The PDK used here is ASAP7 with modified .lib files: the timing, capacitance and power values were changed, while the .lef, .gds and wire RC files are unchanged. All results below are for the modified .lib, and differ from what the original PDK gives.

===== src/rtl/sik_encoder_if.sv =====
// Instruction-stream handshake between a program loader and the SIK encoder.
// Handshake: a transfer happens on a rising edge where valid and ready are both 1; while ready is low the producer may change its payload freely, only the value present on the transfer edge is taken, and ready may depend combinationally on the consumer's downstream ready.
interface sik_encoder_if;
    logic        in_valid;
    logic        in_ready;
    logic        in_ext;
    logic [3:0]  in_op;
    logic [15:0] in_imm;
    logic        out_valid;
    logic        out_ready;
    logic [15:0] out_word;
    logic        out_is_pre;

    modport master (
        output in_valid, in_ext, in_op, in_imm, out_ready,
        input  in_ready, out_valid, out_word, out_is_pre
    );

    modport slave (
        input  in_valid, in_ext, in_op, in_imm, out_ready,
        output in_ready, out_valid, out_word, out_is_pre
    );
endinterface


===== src/rtl/sik_encoder.sv =====
// Streaming SIK instruction encoder: turns {ext, op, imm} into 16-bit fetch words,
// inserting a pre prefix when the immediate does not fit a sign-extended 12-bit field.
module sik_encoder #(
    parameter bit FORCE_PRE = 1'b0,
    parameter int ERRW      = 8
) (
    input  logic            clk,
    input  logic            reset,
    sik_encoder_if.slave    bus,
    output logic            err,
    output logic [ERRW-1:0] err_count,
    output logic [1:0]      dbg_state
);
    typedef enum logic [1:0] {
        ST_EMPTY = 2'd0,
        ST_PRE   = 2'd1,
        ST_MAIN  = 2'd2
    } state_e;

    state_e          state_q, state_d;
    logic [15:0]     hold_word_q, hold_word_d;
    logic [15:0]     out_word_q, out_word_d;
    logic            out_is_pre_q, out_is_pre_d;
    logic            out_valid_q, out_valid_d;
    logic            err_q, err_d;
    logic [ERRW-1:0] err_count_q, err_count_d;

    logic            in_legal;
    logic            in_fits;
    logic            in_needs_pre;
    logic            in_ready;
    logic            accept;
    logic [15:0]     in_main_word;
    logic [15:0]     in_pre_word;

    always_comb begin
        in_legal     = bus.in_ext ? (bus.in_op >= 4'h1 && bus.in_op <= 4'hC)
                                  : (bus.in_op >= 4'h1 && bus.in_op <= 4'h8);
        // imm fits when bits 15..11 are all copies of the 12-bit sign bit
        in_fits      = (bus.in_imm[15:11] == 5'b00000) || (bus.in_imm[15:11] == 5'b11111);
        in_needs_pre = !bus.in_ext && in_legal && (FORCE_PRE || !in_fits);
        in_main_word = bus.in_ext ? {12'h000, bus.in_op} : {bus.in_op, bus.in_imm[11:0]};
        in_pre_word  = {4'hF, 8'h00, bus.in_imm[15:12]};
        in_ready     = (state_q == ST_EMPTY) || (state_q == ST_MAIN && bus.out_ready);
        accept       = bus.in_valid && in_ready;
    end

    always_comb begin
        state_d      = state_q;
        hold_word_d  = hold_word_q;
        out_word_d   = out_word_q;
        out_is_pre_d = out_is_pre_q;
        out_valid_d  = out_valid_q;
        err_d        = 1'b0;
        err_count_d  = err_count_q;

        case (state_q)
            ST_PRE: begin
                if (bus.out_ready) begin
                    state_d      = ST_MAIN;
                    out_word_d   = hold_word_q;
                    out_is_pre_d = 1'b0;
                end
            end
            ST_MAIN: begin
                if (bus.out_ready) begin
                    state_d      = ST_EMPTY;
                    out_valid_d  = 1'b0;
                    out_is_pre_d = 1'b0;
                end
            end
            default: ;
        endcase

        // accept only happens from EMPTY or a completing MAIN, so it overrides the above
        if (accept) begin
            if (!in_legal) begin
                state_d      = ST_EMPTY;
                out_valid_d  = 1'b0;
                out_is_pre_d = 1'b0;
                err_d        = 1'b1;
                if (err_count_q != {ERRW{1'b1}}) begin
                    err_count_d = err_count_q + ERRW'(1);
                end
            end else if (in_needs_pre) begin
                state_d      = ST_PRE;
                hold_word_d  = in_main_word;
                out_word_d   = in_pre_word;
                out_is_pre_d = 1'b1;
                out_valid_d  = 1'b1;
            end else begin
                state_d      = ST_MAIN;
                hold_word_d  = in_main_word;
                out_word_d   = in_main_word;
                out_is_pre_d = 1'b0;
                out_valid_d  = 1'b1;
            end
        end
    end

    always_ff @(posedge clk) begin
        if (reset) begin
            state_q      <= ST_EMPTY;
            hold_word_q  <= 16'h0000;
            out_word_q   <= 16'h0000;
            out_is_pre_q <= 1'b0;
            out_valid_q  <= 1'b0;
            err_q        <= 1'b0;
            err_count_q  <= '0;
        end else begin
            state_q      <= state_d;
            hold_word_q  <= hold_word_d;
            out_word_q   <= out_word_d;
            out_is_pre_q <= out_is_pre_d;
            out_valid_q  <= out_valid_d;
            err_q        <= err_d;
            err_count_q  <= err_count_d;
        end
    end

    assign bus.in_ready   = in_ready;
    assign bus.out_valid  = out_valid_q;
    assign bus.out_word   = out_word_q;
    assign bus.out_is_pre = out_is_pre_q;
    assign err            = err_q;
    assign err_count      = err_count_q;
    assign dbg_state      = state_q;
endmodule


===== src/flat_wrapper.sv =====
// flat-port wrapper written by rule: the top's interface ports become plain ports
module sik_encoder_flat 
#(
    parameter bit FORCE_PRE = 1'b0,
    parameter int ERRW      = 8
)
  (clk, reset, err, err_count, dbg_state, bus_in_valid, bus_in_ext, bus_in_op, bus_in_imm, bus_out_ready, bus_in_ready, bus_out_valid, bus_out_word, bus_out_is_pre);
  sik_encoder_if bus_i ();
  input  logic clk;
  input  logic reset;
  output logic err;
  output logic [ERRW-1:0] err_count;
  output logic [1:0] dbg_state;
  input wire logic [$bits(bus_i.in_valid)-1:0] bus_in_valid;
  input wire logic [$bits(bus_i.in_ext)-1:0] bus_in_ext;
  input wire logic [$bits(bus_i.in_op)-1:0] bus_in_op;
  input wire logic [$bits(bus_i.in_imm)-1:0] bus_in_imm;
  input wire logic [$bits(bus_i.out_ready)-1:0] bus_out_ready;
  output wire logic [$bits(bus_i.in_ready)-1:0] bus_in_ready;
  output wire logic [$bits(bus_i.out_valid)-1:0] bus_out_valid;
  output wire logic [$bits(bus_i.out_word)-1:0] bus_out_word;
  output wire logic [$bits(bus_i.out_is_pre)-1:0] bus_out_is_pre;
  assign bus_i.in_valid = bus_in_valid;
  assign bus_i.in_ext = bus_in_ext;
  assign bus_i.in_op = bus_in_op;
  assign bus_i.in_imm = bus_in_imm;
  assign bus_i.out_ready = bus_out_ready;
  assign bus_in_ready = bus_i.in_ready;
  assign bus_out_valid = bus_i.out_valid;
  assign bus_out_word = bus_i.out_word;
  assign bus_out_is_pre = bus_i.out_is_pre;
  sik_encoder #(.FORCE_PRE(FORCE_PRE), .ERRW(ERRW)) u_core (.clk(clk), .reset(reset), .bus(bus_i), .err(err), .err_count(err_count), .dbg_state(dbg_state));
endmodule

===== config.mk =====
export PLATFORM = asap7
export DESIGN_NAME = sik_encoder_flat
export DESIGN_NICKNAME = d
export VERILOG_FILES = /design/src/rtl/sik_encoder_if.sv /design/src/rtl/sik_encoder.sv /design/src/flat_wrapper.sv
export SDC_FILE = /design/constraint.sdc
export NUM_CORES = 1
export LEC_CHECK = 0
export ABC_AREA = 1
export BC_NLDM_LIB_FILES = /design/modified/asap7sc7p5t_AO_RVT_FF_nldm_211120.lib /design/modified/asap7sc7p5t_INVBUF_RVT_FF_nldm_220122.lib /design/modified/asap7sc7p5t_OA_RVT_FF_nldm_211120.lib /design/modified/asap7sc7p5t_SIMPLE_RVT_FF_nldm_211120.lib /design/modified/asap7sc7p5t_SEQ_RVT_FF_nldm_220123.lib
export BUFFER_PORTS_ARGS = -buffer_cell BUFx4_ASAP7_75t_R
export CAP_MARGIN = 10
export CELL_PAD_IN_SITES_DETAIL_PLACEMENT = 1
export CELL_PAD_IN_SITES_GLOBAL_PLACEMENT = 1
export CORE_MARGIN = 1
export CORE_UTILIZATION = 43
export CORNER = BC
export DETAILED_ROUTE_END_ITERATION = 8
export PLACE_DENSITY = 0.84
export SYNTH_ARGS = -nofsm -noshare
export SYNTH_HDL_FRONTEND = slang
export SYNTH_SLANG_ARGS = --single-unit

===== constraint.sdc =====
# times in ps, capacitances in fF
create_clock -name clk -period 215 [get_ports clk]
set_input_delay 43 -clock clk [delete_from_list [all_inputs] [get_ports clk]]
set_output_delay 43 -clock clk [all_outputs]
set_load 1 [all_outputs]

===== asap7_excerpts/config.mk =====
# Excerpt of asap7/config.mk
# The design's config.mk overrides what is set with ?=.
export DONT_USE_CELLS          = *x1p*_ASAP7* *xp*_ASAP7*
export DONT_USE_CELLS          += SDF* ICG*
export PLACE_DENSITY ?= 0.60
export MIN_ROUTING_LAYER       ?= M2
export MIN_CLK_ROUTING_LAYER   ?= M4
export MAX_ROUTING_LAYER       ?= M7

===== asap7_excerpts/tech.lef =====
# Excerpt of asap7/lef/asap7_tech_1x_201209.lef
LAYER M1
  TYPE ROUTING ;
  DIRECTION VERTICAL ;
  PITCH 0.036 ;
  WIDTH 0.018 ;
END M1
LAYER M2
  TYPE ROUTING ;
  DIRECTION HORIZONTAL ;
  WIDTH 0.018 ;
  PITCH 0.045 0.036 ;
END M2
LAYER M3
  TYPE ROUTING ;
  DIRECTION VERTICAL ;
  PITCH 0.036 ;
  WIDTH 0.018 ;
END M3
LAYER M4
  TYPE ROUTING ;
  DIRECTION HORIZONTAL ;
  PITCH 0.048 ;
  WIDTH 0.024 ;
END M4
LAYER M5
  TYPE ROUTING ;
  DIRECTION VERTICAL ;
  PITCH 0.048 ;
  WIDTH 0.024 ;
END M5
LAYER M6
  TYPE ROUTING ;
  DIRECTION HORIZONTAL ;
  PITCH 0.064 ;
  WIDTH 0.032 ;
END M6
LAYER M7
  TYPE ROUTING ;
  DIRECTION VERTICAL ;
  PITCH 0.064 ;
  WIDTH 0.032 ;
  TYPE ROUTING ;
  DIRECTION VERTICAL ;
END M7
# Excerpt of asap7/lef/asap7sc7p5t_28_R_1x_220121a.lef
SITE asap7sc7p5t
  CLASS CORE ;
  SIZE 0.054 BY 0.270 ;
END asap7sc7p5t

===== asap7_excerpts/setRC.tcl =====
# Excerpt of asap7/setRC.tcl
# Resistance in kohm and capacitance in fF, per um of wire. Final timing uses extracted values instead.
set_layer_rc -layer M2 -resistance 4.62311E-02 -capacitance 1.84542E-01
set_layer_rc -layer M3 -resistance 3.63251E-02 -capacitance 1.53955E-01
set_layer_rc -layer M4 -resistance 2.03083E-02 -capacitance 1.89434E-01
set_layer_rc -layer M5 -resistance 1.93005E-02 -capacitance 1.71593E-01
set_layer_rc -layer M6 -resistance 1.18619E-02 -capacitance 1.76146E-01
set_layer_rc -layer M7 -resistance 1.25311E-02 -capacitance 1.47030E-01
set_wire_rc -signal -resistance 3.23151E-02 -capacitance 1.73323E-01
set_wire_rc -clock -resistance 5.13971E-02 -capacitance 1.44549E-01

===== asap7_excerpts/modified/cells.lib =====
/* modified .lib (not the original values) */
/* An excerpt, not the whole library; the values are the modified ones that the flow read. Cells:
   for some kinds of gate, the type with the most total area after synthesis (run 1). It also covers
   part of the worst setup path after synthesis (run 1). Some of that path's arcs have their delay
   table, with only the index points near the path's slews and loads. Of an arc's conditions, only
   those that set its delay on the path are kept. The other tables are samples, cut to their first
   index points. Units and nominal conditions, the same in each file, are given once. Other cells,
   attributes and tables are omitted. */
/* /design/modified/asap7sc7p5t_AO_RVT_FF_nldm_211120.lib (modified) */
library (asap7sc7p5t_AO_RVT_FF_nldm_211120) {
  delay_model : table_lookup;
  capacitive_load_unit (1,ff);
  leakage_power_unit : "1pW";
  time_unit : "1ps";
  voltage_unit : "1V";
  nom_voltage : 0.77;
  lu_table_template (delay_template_7x7_x1) {
    variable_1 : input_net_transition;
    variable_2 : total_output_net_capacitance;
  }
  power_lut_template (power_template_7x7_x1) {
    variable_1 : input_transition_time;
    variable_2 : total_output_net_capacitance;
  }
  cell (AO21x1_ASAP7_75t_R) {
    area : 0.08748;
    pin (Y) {
      direction : output;
      function : "(A1 * A2) + (B)";
      max_capacitance : 46.08;
      timing () {
        related_pin : "A1";
        timing_sense : positive_unate;
        timing_type : combinational;
        cell_fall (delay_template_7x7_x1) {
          index_1 ("5, 10, 20");
          index_2 ("0.72, 1.44");
          values ( \
            "13.4017, 15.4546", \
            "14.8046, 16.8564", \
            "17.5083, 19.5769" \
          );
        }
      }
    }
    pin (A1) {
      direction : input;
      capacitance : 0.694409;
    }
    pin (A2) {
      direction : input;
      capacitance : 0.710274;
    }
    pin (B) {
      direction : input;
      capacitance : 0.710599;
    }
  }
  cell (AOI21x1_ASAP7_75t_R) {
    area : 0.11664;
    leakage_power () {
      value : 45.2439;
    }
    pin (Y) {
      direction : output;
      function : "(!A1 * !B) + (!A2 * !B)";
      max_capacitance : 23.04;
      timing () {
        related_pin : "B";
        timing_sense : negative_unate;
        timing_type : combinational;
        when : "(A1 * !A2)";
        cell_rise (delay_template_7x7_x1) {
          index_1 ("5, 10");
          index_2 ("0.72, 1.44, 2.88");
          values ( \
            "7.11979, 8.90207, 12.4353", \
            "8.50191, 10.3048, 13.817" \
          );
        }
      }
      internal_power () {
        related_pin : "B";
        when : "(!A1 * !A2)";
        rise_power (power_template_7x7_x1) {
          index_1 ("5, 10");
          index_2 ("0.36, 0.72");
          values ( \
            "0.431984, 0.438344", \
            "0.424714, 0.428243" \
          );
        }
      }
    }
    pin (A1) {
      direction : input;
      capacitance : 1.38856;
    }
    pin (A2) {
      direction : input;
      capacitance : 1.22054;
    }
    pin (B) {
      direction : input;
      capacitance : 1.39061;
    }
  }
}
/* /design/modified/asap7sc7p5t_INVBUF_RVT_FF_nldm_220122.lib (modified) */
library (asap7sc7p5t_INVBUF_RVT_FF_nldm_211120) {
  lu_table_template (delay_template_7x7_x1) {
    variable_1 : input_net_transition;
    variable_2 : total_output_net_capacitance;
  }
  cell (BUFx2_ASAP7_75t_R) {
    area : 0.0729;
    leakage_power () {
      value : 69.5829;
    }
    pin (Y) {
      direction : output;
      function : "A";
      max_capacitance : 92.16;
    }
    pin (A) {
      direction : input;
      capacitance : 0.69245;
    }
  }
  cell (BUFx6f_ASAP7_75t_R) {
    area : 0.1458;
    pin (Y) {
      direction : output;
      function : "A";
      max_capacitance : 184.32;
      timing () {
        related_pin : "A";
        timing_sense : positive_unate;
        timing_type : combinational;
        cell_fall (delay_template_7x7_x1) {
          index_1 ("5, 10, 20, 40");
          index_2 ("5.76, 11.52, 23.04");
          values ( \
            "10.5015, 12.6666, 16.5075", \
            "11.8374, 14.0186, 17.8517", \
            "14.2869, 16.4281, 20.2591", \
            "17.8461, 20.0865, 24.0002" \
          );
        }
      }
    }
    pin (A) {
      direction : input;
      capacitance : 1.59979;
    }
  }
  cell (INVx1_ASAP7_75t_R) {
    area : 0.04374;
    leakage_power () {
      value : 20.5482;
    }
    pin (Y) {
      direction : output;
      function : "!A";
      max_capacitance : 46.08;
    }
    pin (A) {
      direction : input;
      capacitance : 0.799948;
    }
  }
  cell (INVx6_ASAP7_75t_R) {
    area : 0.11664;
    pin (Y) {
      direction : output;
      function : "!A";
      max_capacitance : 368.64;
      timing () {
        related_pin : "A";
        timing_sense : negative_unate;
        timing_type : combinational;
        cell_rise (delay_template_7x7_x1) {
          index_1 ("5, 10, 20");
          index_2 ("5.76, 11.52");
          values ( \
            "8.49761, 12.4283", \
            "10.8022, 14.8405", \
            "14.0893, 19.4285" \
          );
        }
      }
    }
    pin (A) {
      direction : input;
      capacitance : 4.52384;
    }
  }
}
/* /design/modified/asap7sc7p5t_OA_RVT_FF_nldm_211120.lib (modified) */
library (asap7sc7p5t_OA_RVT_FF_nldm_211120) {
  lu_table_template (delay_template_7x7_x1) {
    variable_1 : input_net_transition;
    variable_2 : total_output_net_capacitance;
  }
  cell (OAI21x1_ASAP7_75t_R) {
    area : 0.11664;
    leakage_power () {
      value : 40.2928;
    }
    pin (Y) {
      direction : output;
      function : "(!A1 * !A2) + (!B)";
      max_capacitance : 46.08;
      timing () {
        related_pin : "A1";
        timing_sense : negative_unate;
        timing_type : combinational;
        cell_rise (delay_template_7x7_x1) {
          index_1 ("5, 10, 20");
          index_2 ("5.76, 11.52");
          values ( \
            "19.7699, 33.781", \
            "21.1684, 35.2945", \
            "24.3205, 38.2888" \
          );
        }
      }
      timing () {
        related_pin : "A2";
        timing_sense : negative_unate;
        timing_type : combinational;
        cell_fall (delay_template_7x7_x1) {
          index_1 ("10, 20");
          index_2 ("0.72, 1.44");
          values ( \
            "6.75829, 8.27796", \
            "8.03094, 9.74803" \
          );
        }
      }
    }
    pin (A1) {
      direction : input;
      capacitance : 1.02854;
    }
    pin (A2) {
      direction : input;
      capacitance : 0.895504;
    }
    pin (B) {
      direction : input;
      capacitance : 1.14448;
    }
  }
}
/* /design/modified/asap7sc7p5t_SIMPLE_RVT_FF_nldm_211120.lib (modified) */
library (asap7sc7p5t_SIMPLE_RVT_FF_nldm_250407) {
  lu_table_template (delay_template_7x7) {
    variable_1 : input_net_transition;
    variable_2 : total_output_net_capacitance;
  }
  power_lut_template (power_template_7x7) {
    variable_1 : input_transition_time;
    variable_2 : total_output_net_capacitance;
  }
  cell (AND2x2_ASAP7_75t_R) {
    area : 0.08748;
    cell_leakage_power : 39.2975;
    leakage_power () {
      value : 39.2975;
    }
    pin (Y) {
      direction : output;
      function : "(A * B)";
      max_capacitance : 92.16;
      timing () {
        related_pin : "A";
        timing_sense : positive_unate;
        timing_type : combinational;
        cell_rise (delay_template_7x7) {
          index_1 ("5, 10, 20");
          index_2 ("1.44, 2.88, 5.76");
          values ( \
            "12.4608, 14.5945, 18.2751", \
            "13.2926, 15.4242, 19.0999", \
            "14.7769, 16.9198, 20.6065" \
          );
        }
      }
    }
    pin (A) {
      direction : input;
      capacitance : 0.599459;
    }
    pin (B) {
      direction : input;
      capacitance : 0.611632;
    }
  }
  cell (NAND2x1_ASAP7_75t_R) {
    area : 0.08748;
    cell_leakage_power : 51.8462;
    leakage_power () {
      value : 51.8462;
    }
    pin (Y) {
      direction : output;
      function : "(!A) + (!B)";
      max_capacitance : 46.08;
      timing () {
        related_pin : "A";
        timing_sense : negative_unate;
        timing_type : combinational;
        cell_rise (delay_template_7x7) {
          index_1 ("5, 10");
          index_2 ("0.72, 1.44");
          values ( \
            "10.2365, 12.8795", \
            "12.4001, 15.0588" \
          );
        }
      }
    }
    pin (A) {
      direction : input;
      capacitance : 1.02503;
    }
    pin (B) {
      direction : input;
      capacitance : 1.02652;
    }
  }
  cell (NOR2x1_ASAP7_75t_R) {
    area : 0.08748;
    cell_leakage_power : 18.8079;
    leakage_power () {
      value : 18.8079;
    }
    pin (Y) {
      direction : output;
      function : "(!A * !B)";
      max_capacitance : 46.08;
      internal_power () {
        related_pin : "B";
        rise_power (power_template_7x7) {
          index_1 ("5, 10");
          index_2 ("0.72, 1.44");
          values ( \
            "0.524499, 0.536621", \
            "0.511023, 0.521075" \
          );
        }
      }
    }
    pin (A) {
      direction : input;
      capacitance : 1.24196;
    }
    pin (B) {
      direction : input;
      capacitance : 1.25878;
    }
  }
  cell (NOR2x2_ASAP7_75t_R) {
    area : 0.1458;
    pin (Y) {
      direction : output;
      function : "(!A * !B)";
      max_capacitance : 92.16;
      timing () {
        related_pin : "B";
        timing_sense : negative_unate;
        timing_type : combinational;
        cell_fall (delay_template_7x7) {
          index_1 ("20, 40, 80");
          index_2 ("2.88, 5.76");
          values ( \
            "10.0511, 13.6997", \
            "12.7456, 17.5156", \
            "16.3499, 22.64" \
          );
        }
      }
    }
    pin (A) {
      direction : input;
      capacitance : 2.40347;
    }
    pin (B) {
      direction : input;
      capacitance : 2.5383;
    }
  }
  cell (OR2x2_ASAP7_75t_R) {
    area : 0.08748;
    cell_leakage_power : 93.9831;
    leakage_power () {
      value : 93.9831;
    }
    pin (Y) {
      direction : output;
      function : "(A) + (B)";
      max_capacitance : 92.16;
      timing () {
        related_pin : "A";
        timing_sense : positive_unate;
        timing_type : combinational;
        cell_rise (delay_template_7x7) {
          index_1 ("5, 10, 20");
          index_2 ("1.44, 2.88, 5.76");
          values ( \
            "12.4268, 14.4759, 18.0883", \
            "13.7846, 15.8284, 19.4475", \
            "16.3437, 18.3875, 21.9969" \
          );
        }
      }
    }
    pin (A) {
      direction : input;
      capacitance : 0.683202;
    }
    pin (B) {
      direction : input;
      capacitance : 0.68073;
    }
  }
  cell (XOR2x2_ASAP7_75t_R) {
    area : 0.16038;
    cell_leakage_power : 99.3636;
    leakage_power () {
      value : 99.3636;
    }
    pin (Y) {
      direction : output;
      function : "(A * !B) + (!A * B)";
      max_capacitance : 92.16;
      timing () {
        related_pin : "A";
        timing_sense : non_unate;
        timing_type : combinational;
        cell_rise (delay_template_7x7) {
          index_1 ("5, 10, 20");
          index_2 ("1.44, 2.88, 5.76");
          values ( \
            "33.3287, 37.0587, 43.4084", \
            "35.4458, 39.1818, 45.5302", \
            "39.1277, 42.8668, 49.2192" \
          );
        }
      }
    }
    pin (A) {
      direction : input;
      capacitance : 1.00578;
    }
    pin (B) {
      direction : input;
      capacitance : 1.09256;
    }
  }
}
/* /design/modified/asap7sc7p5t_SEQ_RVT_FF_nldm_220123.lib (modified) */
library (asap7sc7p5t_SEQ_RVT_FF_nldm_220123) {
  lu_table_template (delay_template_7x7) {
    variable_1 : input_net_transition;
    variable_2 : total_output_net_capacitance;
  }
  power_lut_template (passive_power_template_7x1) {
    variable_1 : input_transition_time;
  }
  cell (DFFHQNx1_ASAP7_75t_R) {
    area : 0.2916;
    leakage_power () {
      value : 69.3211;
    }
    pin (QN) {
      direction : output;
      function : "IQN";
      max_capacitance : 46.08;
      timing () {
        related_pin : "CLK";
        timing_sense : non_unate;
        timing_type : rising_edge;
        cell_rise (delay_template_7x7) {
          index_1 ("5, 10");
          index_2 ("0.72, 1.44, 2.88");
          values ( \
            "31.3921, 34.4902, 39.5556", \
            "32.8549, 35.9159, 40.9871" \
          );
        }
      }
    }
    pin (CLK) {
      direction : input;
      capacitance : 0.662953;
      internal_power () {
        when : "(!D * !QN)";
        fall_power (passive_power_template_7x1) {
          index_1 ("5, 10");
          values ( \
            "0.70804, 0.702325" \
          );
        }
      }
    }
    pin (D) {
      direction : input;
      capacitance : 0.789114;
    }
    ff (IQN,IQNN) {
      clocked_on : "CLK";
      next_state : "!D";
    }
  }
}

(results with the modified .lib)
Word level (Yosys, flattened, before mapping):

Index checks and enable logic that the tools add are counted.

* bits of input ports: 25
* logic and storage cells: 64
* output and inout bits: 30
* register bits after elaboration: 45

* add/sub/neg operators: 1
* bitwise gates (word level): 2
* $lt $le $gt $ge: 3
* reductions and logical operators: 23
* mux-type cells: 22
* eq/ne operators: 6

Operator list (number)
* 16-bit 2-to-1 mux: 6
* 1-bit 2-to-1 mux: 10
* 2-bit 2-to-1 mux: 5
* 8-bit by 1-bit adder with 8-bit output, second input constant: 1
* 4-bit less-or-equal comparator, second input constant: 2
* 8-bit != test, second input constant: 1
* 1-bit logical AND: 6
* 3-bit by 2-bit != test with 1-bit output, second input constant: 2
* 2-bit AND reduction: 3
* 3-bit AND reduction: 2
* 2-bit nonzero test: 3
* 5-bit == test, second input constant: 1
* 5-bit zero test: 1
* 4-bit by 1-bit greater-or-equal comparator with 1-bit output, second input constant: 1
* 2-bit case mux with 2 select lines: 1
* 2-bit OR reduction: 2
* 3-bit nonzero test: 1
* 2-bit by 1-bit == test with 1-bit output, second input constant: 1
* 2-bit == test, second input constant: 1
* 1-bit zero test: 2
* 2-bit zero test: 1
* 1-bit logical OR: 2
* 1-bit NOT: 2

Depth between registers and ports, before layout:

Gate-level depths: netlist (run 1).

* depth in word-level cells: 8
* gate-level depth with buffers: 9
* mapped depth without buffers: 8

Worst setup path before layout (run 1):

Ideal clock, no wire load.

* path type: input -> register
* start point: in bus_in_ext
* end point: reg u_core.hold_word_q[12]
* data required time: 201.0 ps
* cell stages on the path: 8
* arrival time: 166.8 ps
* library setup time: 14.0 ps
* path slack: 34.3 ps
* buffers on the path: 2
* path through: BUFx6f -> INVx6 -> OAI21x1 -> OAI21x1 -> NOR2x2 -> BUFx6f -> AO21x1 -> AOI21x1

* word-level cells in the longest chain between the ends: 2
* elaborated cells between the ends (all ways): 3
* those cells by class: mux (2); reduce/logical (1)

RTL lines
* from (decl): RTL line flat_wrapper.sv:15 `input wire logic [$bits(bus_i.in_ext)-1:0] bus_in_ext;`
* 1-bit 2-to-1 mux: RTL line sik_encoder.sv:37 `in_legal = bus.in_ext ? (bus.in_op >= 4'h1 && bus.in_op <= 4'hC)`
* 2-bit AND reduction (no line)
* to (signal assigned): RTL line sik_encoder.sv:112 `hold_word_q <= hold_word_d;`
* to (decl): RTL line sik_encoder.sv:21 `logic [15:0] hold_word_q, hold_word_d;`

Several ways; a longest one is shown, not always the timed one.
A chain may end at the register's enable or synchronous reset.

Worst setup path after layout (run 1):

* start point: reg u_core.err_count_q[0], in the netlist u_core.err_count[0]
* end point: reg u_core.err_count_q[1], in the netlist u_core.err_count[1]

* word-level cells in the longest chain between the ends: 2
* elaborated cells between the ends (all ways): 3
* those cells by class: add/sub (1); eq/ne (1); reduce/logical (1)

RTL lines
* from (decl): RTL line sik_encoder.sv:26 `logic [ERRW-1:0] err_count_q, err_count_d;`
* from (signal assigned): RTL line sik_encoder.sv:117 `err_count_q <= err_count_d;`
* branches (longest 2 deep; another with 8-bit by 1-bit adder with 8-bit output)

Several ways; the timed one is not identified.

Cells and area after synthesis (run 1), for the excerpt's cell types:

Instances and area
* DFFHQNx1: number 44, area 12.830 um^2
* AOI21x1: number 45, area 5.249 um^2
* NOR2x1: number 43, area 3.762 um^2
* OAI21x1: number 28, area 3.266 um^2
* AO21x1: number 28, area 2.449 um^2
* NAND2x1: number 21, area 1.837 um^2
* AND2x2: number 17, area 1.487 um^2
* INVx1: number 34, area 1.487 um^2
* BUFx2: number 8, area 0.583 um^2
* OR2x2: number 4, area 0.350 um^2
* BUFx6f: number 2, area 0.292 um^2
* NOR2x2: number 2, area 0.292 um^2
* INVx6: number 2, area 0.233 um^2
* XOR2x2: number 1, area 0.160 um^2
* other types (13): number 26, area 2.799 um^2
* total: number 305, area 37.077 um^2

Worst setup path after synthesis (run 1), arc by arc:

Ideal clock, no wire load.

* path type: input -> register
* arrival at the input port: 43.0 ps

Arcs
* BUFx6f: arc A -> Y, edges fall -> fall, input transition 0.0 ps, fanout 9, load capacitance 11.86 fF, arc delay 11.4 ps
* INVx6: arc A -> Y, edges fall -> rise, input transition 10.6 ps, fanout 7, load capacitance 7.18 fF, arc delay 12.0 ps
* OAI21x1: arc A2 -> Y, edges rise -> fall, input transition 15.1 ps, fanout 1, load capacitance 1.02 fF, arc delay 8.1 ps
* OAI21x1: arc A1 -> Y, edges fall -> rise, input transition 10.0 ps, fanout 7, load capacitance 10.67 fF, arc delay 33.2 ps
* NOR2x2: arc B -> Y, edges rise -> fall, input transition 63.6 ps, fanout 4, load capacitance 4.76 fF, arc delay 18.6 ps
* BUFx6f: arc A -> Y, edges fall -> fall, input transition 22.3 ps, fanout 10, load capacitance 8.03 fF, arc delay 15.5 ps
* AO21x1: arc A1 -> Y, edges fall -> fall, input transition 8.4 ps, fanout 1, load capacitance 1.39 fF, arc delay 16.3 ps
* AOI21x1: arc B -> Y, edges fall -> rise, input transition 9.9 ps, fanout 1, load capacitance 0.79 fF, arc delay 8.7 ps

* arrival time: 166.8 ps
* data required time: 201.0 ps
* path slack: 34.3 ps

(results with the modified .lib)
==> metrics.md, run 1 <==
| Metric | Value |
|---|---|
| Status | `completed` |
| Sequential area share after synthesis | `0.346` |
| Tmin final | `191 ps` |
| Slew Viols, Final | `0` |
| Cell family with most CP delay | `simple AND/OR/NAND/NOR gates` |
| Dpl cells | `418` |
| # diodes | `0` |
| #FFs+latches synth | `44` |
| Post-Syn Nets | `330` |
| Layout cell share with drive strength beyond 1 | `0.294` |
| Die area | `127 um^2` |
| Clock sink count | `44` |
| First-pass GRT wire length | `1160 um` |
| Port Buf Inserts | `54` |
| Critical path class | `reg -> reg` |
| Final setup TNS | `0 ps` |
| Finished Cell Area | `44.3 um^2` |
| Non-filler cells, final | `425` |
| Slowest-stage cell, CP | `DFFHQNx1` |
| Crit Path Max Fanout | `9` |
| Final hold vios | `0` |
| Largest net degree at the start of global routing | `29` |
| Synth Cell Area | `37.1 um^2` |
| Layout area overhead | `19.5%` |
| Worst slew pin tran | `70.9 ps` |
| Crit path top cell by count | `NOR2x1` |
| Peak VDD IR | `4.66 mV` |
| Clk pin slew, worst setup/hold paths | `29 ps` |
| DRT iter0 DRCs | `46` |
| Crit path largest cell delay | `50 ps` |
| WP data arrival | `221 ps` |
| Syn. warnings | `1` |
| CP Capture Type | `flop` |
| Hold Buf Count CTS | `0` |
| Vias in the first global route | `2663` |
| Total gr overflow | `0` |
| Clock Latency Late Sink | `34 ps` |
| Drt first pass iters | `2` |
| Cell Area, Placed | `43.8 um^2` |
| Placer Congestion | `0.509` |
| Final wirelength | `696 um` |
| Via count | `2616` |
| Die Y | `11.3 um` |
| Nets | `382` |
| Maximum capacitance violations | `0` |
| Post-Synthesis Cells | `305` |
| CP Buf/Inv Count | `0` |
| Initial core utilization | `0.437` |
| Leak | `0.0150 uW` |
| DRC viols | `0` |
| Core outline area | `84.8 um^2` |
| CTS buffer count | `5` |
| Post-detailed-route wirelength per cell | `1.64 um` |
| Total track usage | `0.0704` |
| Worst setup SP type | `flop` |
| Core Rows | `34` |
| Worst-case clock skew | `3.39 ps` |
| Hold Crit Class | `in -> reg` |
| TritonCTS clock tree | `done` |
| # IOs | `55` |
| Fill cells | `629` |
| Setup repair bufs after CTS | `0` |
| Vias per inst | `6.16` |
| Mapped Avg Cell Area | `0.122 um^2` |
| FMAX | `5230 MHz` |
| Placed wire-length estimate | `554 um` |
| RSZ-0062 raised after global routing | `false` |
| CTS resizes | `0` |
| Fin crit share | `0.889` |
| Most common cell after layout, fill and taps aside | `BUFx4` |
| Critical path cell sequence | `NOR2x1 -> AND3x4 -> NAND2x1 -> OAI21x1 -> NOR2x1 -> NOR2x1 -> NOR2x1` |
| Final core utilization | `0.523` |
| Clk buf depth | `2` |
| Final setup viols | `0` |
| Slew HR | `0.778` |
| Footprint of the multi-input gates | `20.9 um^2` |
| Chip Width | `11.3 um` |
| Synth unique cells | `27` |
| Final ANT Viol Nets | `0` |
| Most frequent cells in the layout | `BUFx4, AOI21x1, DFFHQNx1` |
| P per Cell Area | `18000 nW/um^2` |
| Htree depth | `2` |
| Reg area | `12.8 um^2` |
| CP Data Required Time | `245 ps` |
| Clock root buffer | `BUFx2` |
-- report_power, final --
| part | switching (uW) | internal (uW) | leakage (uW) |
|---|---|---|---|
| logic | 132 | 132 | 0.0115 |
| clock network | 125 | 54.4 | 0.000236 |
| registers | 20.2 | 337 | 0.00329 |
-- cell families (layout without fill, tap and decap cells) --
group,after synthesis,after routing,share of synthesized area
and+or+nand+nor,99,99,0.249
DFF,44,44,0.346
AOI/OAI and AO/OA,106,106,0.311
buffers and inverters,55,107,0.0904
xor gates and xnor gates,1,1,0.00433
-- per-layer routing --
| layer | routed length (um) | GRT usage | vias up |
|---|---|---|---|
| M2 | 284 | 0.156 | 1406 |
| M7 | 0 | 0 | - |
| M5 | 18 | 0.0158 | 0 |
| M1 | - | - | 1078 |
| M4 | 57 | 0.0294 | 32 |
| M3 | 335 | 0.141 | 100 |
| M6 | 0 | 0 | 0 |
-- cell usage after synthesis --
library cell | instances | area [um^2]
AND3x1 | 5 | 0.437
BUFx2 | 8 | 0.583
OAI21x1 | 28 | 3.27
AND2x4 | 1 | 0.146
AOI21x1 | 45 | 5.25
DFFHQNx1 | 44 | 12.8
BUFx6f | 2 | 0.292
AND2x2 | 17 | 1.49
INVx4 | 1 | 0.0875
INVx1 | 34 | 1.49
AND3x4 | 1 | 0.204
OR2x2 | 4 | 0.350
NAND2x1 | 21 | 1.84
NOR2x2 | 2 | 0.292
NOR2x1 | 43 | 3.76
INVx2 | 1 | 0.0583
XOR2x2 | 1 | 0.160
INVx3 | 2 | 0.146
BUFx3 | 4 | 0.350
AO21x1 | 28 | 2.45
AOI22x1 | 1 | 0.146
NAND2x2 | 2 | 0.292
OA21x2 | 4 | 0.408
NOR3x1 | 2 | 0.321
BUFx5 | 1 | 0.117
INVx6 | 2 | 0.233
OR3x1 | 1 | 0.0875
-- layout make-up --
class / instances / area share
timing repair buffer: 60 / 0.137
multi-input combinational: 206 / 0.471
clock buffer: 5 / 0.00822
clock inverter: 2 / 0.00329
tap: 68 / 0.0447
sequential: 44 / 0.289
inverter: 40 / 0.0454
-- final timing paths --
kind / startpoint / endpoint / slack (ps) / depth (start not counted)
setup / recovery: u_core.err_count[0] / u_core.err_count[1] / 24 / 7
hold reg to reg: u_core.hold_word_q[3] / u_core.hold_word_q[3] / 35 / 1
hold / removal: reset / u_core.bus.out_word[2] / 24 / 2
setup reg to reg: u_core.err_count[0] / u_core.err_count[1] / 24 / 7
-- sequential cells by signal (all words and copies together), names as in the netlist --
signal                flops
u_core.bus.out_valid      1
u_core.bus.out_word      16
u_core.dbg_state          2
u_core.err                1
u_core.err_count          8
u_core.hold_word_q       16
-- per-stage QoR --
step	hold WS (ps)	setup slack [ps]	power, uW
after floorplan	33.7	34.3	558
after global placement	34.6	20.7	633
after detailed placement	34.8	18.3	634
after CTS	24.4	26.1	803
after global routing	22.4	17.5	822
final	23.9	24.0	800
Note: power is estimated with default switching activity, not from simulation.
==> run 2: changes to the inputs <==
Settings changed: ABC_AREA 1 to default, CTS_CLUSTER_SIZE from default to 40.
(results with the modified .lib)
==> run 2 against run 1 <==
Against the previous run: die area shrank 4.7%; hold slack worse by 0.24 ps; first-iteration DRC count is 52% higher; critical endpoint is now u_core.bus.out_word[7]; largest power group unchanged; highest routed layer unchanged.
==> metrics.md, run 2 <==
| Metric | Value |
|---|---|
| Status | `completed` |
| Drt first pass iters | `4` |
| Final wirelength | `663 um` |
| Finished Cell Area | `40.1 um^2` |
| CP Data Required Time | `250 ps` |
| Total track usage | `0.0678` |
| RSZ-0062 raised after global routing | `false` |
| Non-filler cells, final | `372` |
| Slew HR | `0.805` |
| Crit path top cell by count | `OA211x2` |
| Post-Syn Nets | `305` |
| Maximum capacitance violations | `0` |
| Top cells by area, synth | `DFFHQNx1, OA211x2, BUFx2` |
| # IOs | `55` |
| WP data arrival | `214 ps` |
| Clock Latency Late Sink | `35 ps` |
| Slowest-stage cell, CP | `DFFHQNx1` |
| TritonCTS clock tree | `done` |
| Crit path largest cell delay | `52 ps` |
| Critical path cell sequence | `OA21x2 -> AND2x4 -> OAI21x1 -> BUFx6f -> OA211x2 -> OA211x2` |
| Hold Buf Count CTS | `0` |
| Placer Congestion | `0.530` |
| Core Rows | `33` |
| Fin crit share | `0.833` |
| Hold WS | `23.7 ps` |
| Initial core utilization | `0.438` |
| Most common cell after layout, fill and taps aside | `BUFx4` |
| First-pass GRT wire length | `1090 um` |
| Most numerous cell in the Yosys netlist | `DFFHQNx1` |
| M2 Wirelength | `285 um` |
| Final core utilization | `0.501` |
| Cell Area, Placed | `39.5 um^2` |
| Layout cell share with drive strength beyond 1 | `0.402` |
| Most frequent cells after synthesis | `DFFHQNx1, INVx1, OA211x2` |
| Post-Synthesis Cells | `280` |
| Clock sink count | `44` |
| Tmin final | `179 ps` |
| Sequential area share after synthesis | `0.367` |
| Synth unique cells | `31` |
| Core outline area | `79.9 um^2` |
| Layout area overhead | `14.6%` |
| Synth Cell Area | `34.9 um^2` |
| Clk pin slew, worst setup/hold paths | `29 ps` |
| Leak | `0.0143 uW` |
| DRC viols | `0` |
| Final setup TNS | `0 ps` |
| Die area | `121 um^2` |
| FMAX | `5580 MHz` |
| Chip Width | `11.0 um` |
| Clock root buffer | `BUFx2` |
| Worst slew pin tran | `62.3 ps` |
| Most frequent cells in the layout | `BUFx4, DFFHQNx1, INVx1` |
| # diodes | `0` |
| Final ANT Viol Nets | `0` |
| Via count | `2444` |
| Total gr overflow | `0` |
| Top-area cell type share of the netlist area | `0.367` |
| Main synth FF type | `DFFHQNx1` |
| Htree depth | `2` |
| Dpl cells | `364` |
| Largest net degree at the start of global routing | `41` |
| Vias in the first global route | `2332` |
| Hold Crit Depth | `2` |
| Setup repair bufs after CTS | `0` |
| Slew Viols, Final | `0` |
| DR WL M4 | `51 um` |
| Vias per inst | `6.57` |
| Clk buf depth | `2` |
| CTS buffer count | `5` |
| Nets | `330` |
| Ys async rst share | `0` |
| Worst-case clock skew | `3.93 ps` |
| CTS resizes | `0` |
| Area leader, netlist | `DFFHQNx1` |
| Critical path class | `reg -> reg` |
| Hold Crit Class | `in -> reg` |
| CP Capture Type | `flop` |
| Peak VDD IR | `4.89 mV` |
| Crit Path Max Fanout | `31` |
| DRT iter0 DRCs | `70` |
| Syn. warnings | `1` |
| Final setup viols | `0` |
| P per Cell Area | `18200 nW/um^2` |
| Cell count of the worst reg-to-reg path | `6` |
| Mapped Avg Cell Area | `0.125 um^2` |
| M3 WL | `305 um` |
| #FFs+latches synth | `44` |
| Worst setup SP type | `flop` |
| Post-detailed-route wirelength per cell | `1.78 um` |
| Port Buf Inserts | `54` |
| Die Y | `11.0 um` |
| Placed wire-length estimate | `502 um` |
| Final hold vios | `0` |
-- run 2: cell types whose count changed after synthesis, moves of 10 or more --
cell,change
AOI21x1,-40
NOR2x1,-38
OA211x2,+35
OAI21x1,-23
BUFx2,+18
AO21x1,-10
-- run 2: area by class of cell --
type	instances	area, um^2
clock buffers	5	0.365
clock inverters	3	0.219
fillers	548	39.8
inverters	40	1.78
multi-input cells	154	16.8
flip-flops and latches	44	12.8
well taps	66	1.92
repair buffers	60	6.15
-- run 2: metrics by stage --
stage / power (uW) / setup slack, ps
after CTS: 735 / 37.0
after floorplan: 511 / 34.7
after global placement: 555 / 20.8
after global routing: 752 / 29.5
final: 730 / 35.8
after detailed placement: 557 / 19.4
-- run 2: cells by family (layout without fill, tap and decap cells) --
| family | after synthesis | count (layout) | synth area share |
|---|---|---|---|
| compound gates | 79 | 79 | 0.267 |
| simple gates | 73 | 73 | 0.203 |
| buf+inv | 82 | 108 | 0.153 |
| flops | 44 | 44 | 0.367 |
| xor+xnor | 2 | 2 | 0.0100 |
-- run 2: path summary, 6_finish.rpt --
check	start	endpoint	slack [ps]
worst max-delay path	u_core.dbg_state[0]	u_core.bus.out_word[7]	36
worst min-delay path	reset	u_core.err_count[7]	24
worst max register to register	u_core.dbg_state[0]	u_core.bus.out_word[7]	36
worst min register to register	u_core.err_count[7]	u_core.err_count[7]	39
-- run 2: critical path: cells and delay by family (launching register included) --
kind / cells / cell delay [ps]
AND/OR/NAND/NOR: 1 / 14
buffers and inverters: 1 / 18
flip-flops: 1 / 52
AO/OA/AOI/OAI: 4 / 89
-- run 2: report_power, final --
| part | switching (uW) | internal [uW] | total (uW) | leakage [uW] |
|---|---|---|---|---|
| logic | 79.3 | 119 | 198 | 0.0107 |
| registers | 15.4 | 331 | 347 | 0.00330 |
| clock network | 128 | 57.3 | 185 | 0.000266 |
| total | 223 | 507 | 730 | 0.0143 |
-- run 2: layer usage --
| layer | global-route usage | share of wire | up-vias |
|---|---|---|---|
| M7 | 0 | 0 | - |
| M3 | 0.126 | 0.46 | 120 |
| M6 | 0 | 0 | 0 |
| M5 | 0.0175 | 0.030 | 0 |
| M4 | 0.0281 | 0.077 | 30 |
| M2 | 0.159 | 0.43 | 1306 |
| M1 | - | - | 988 |
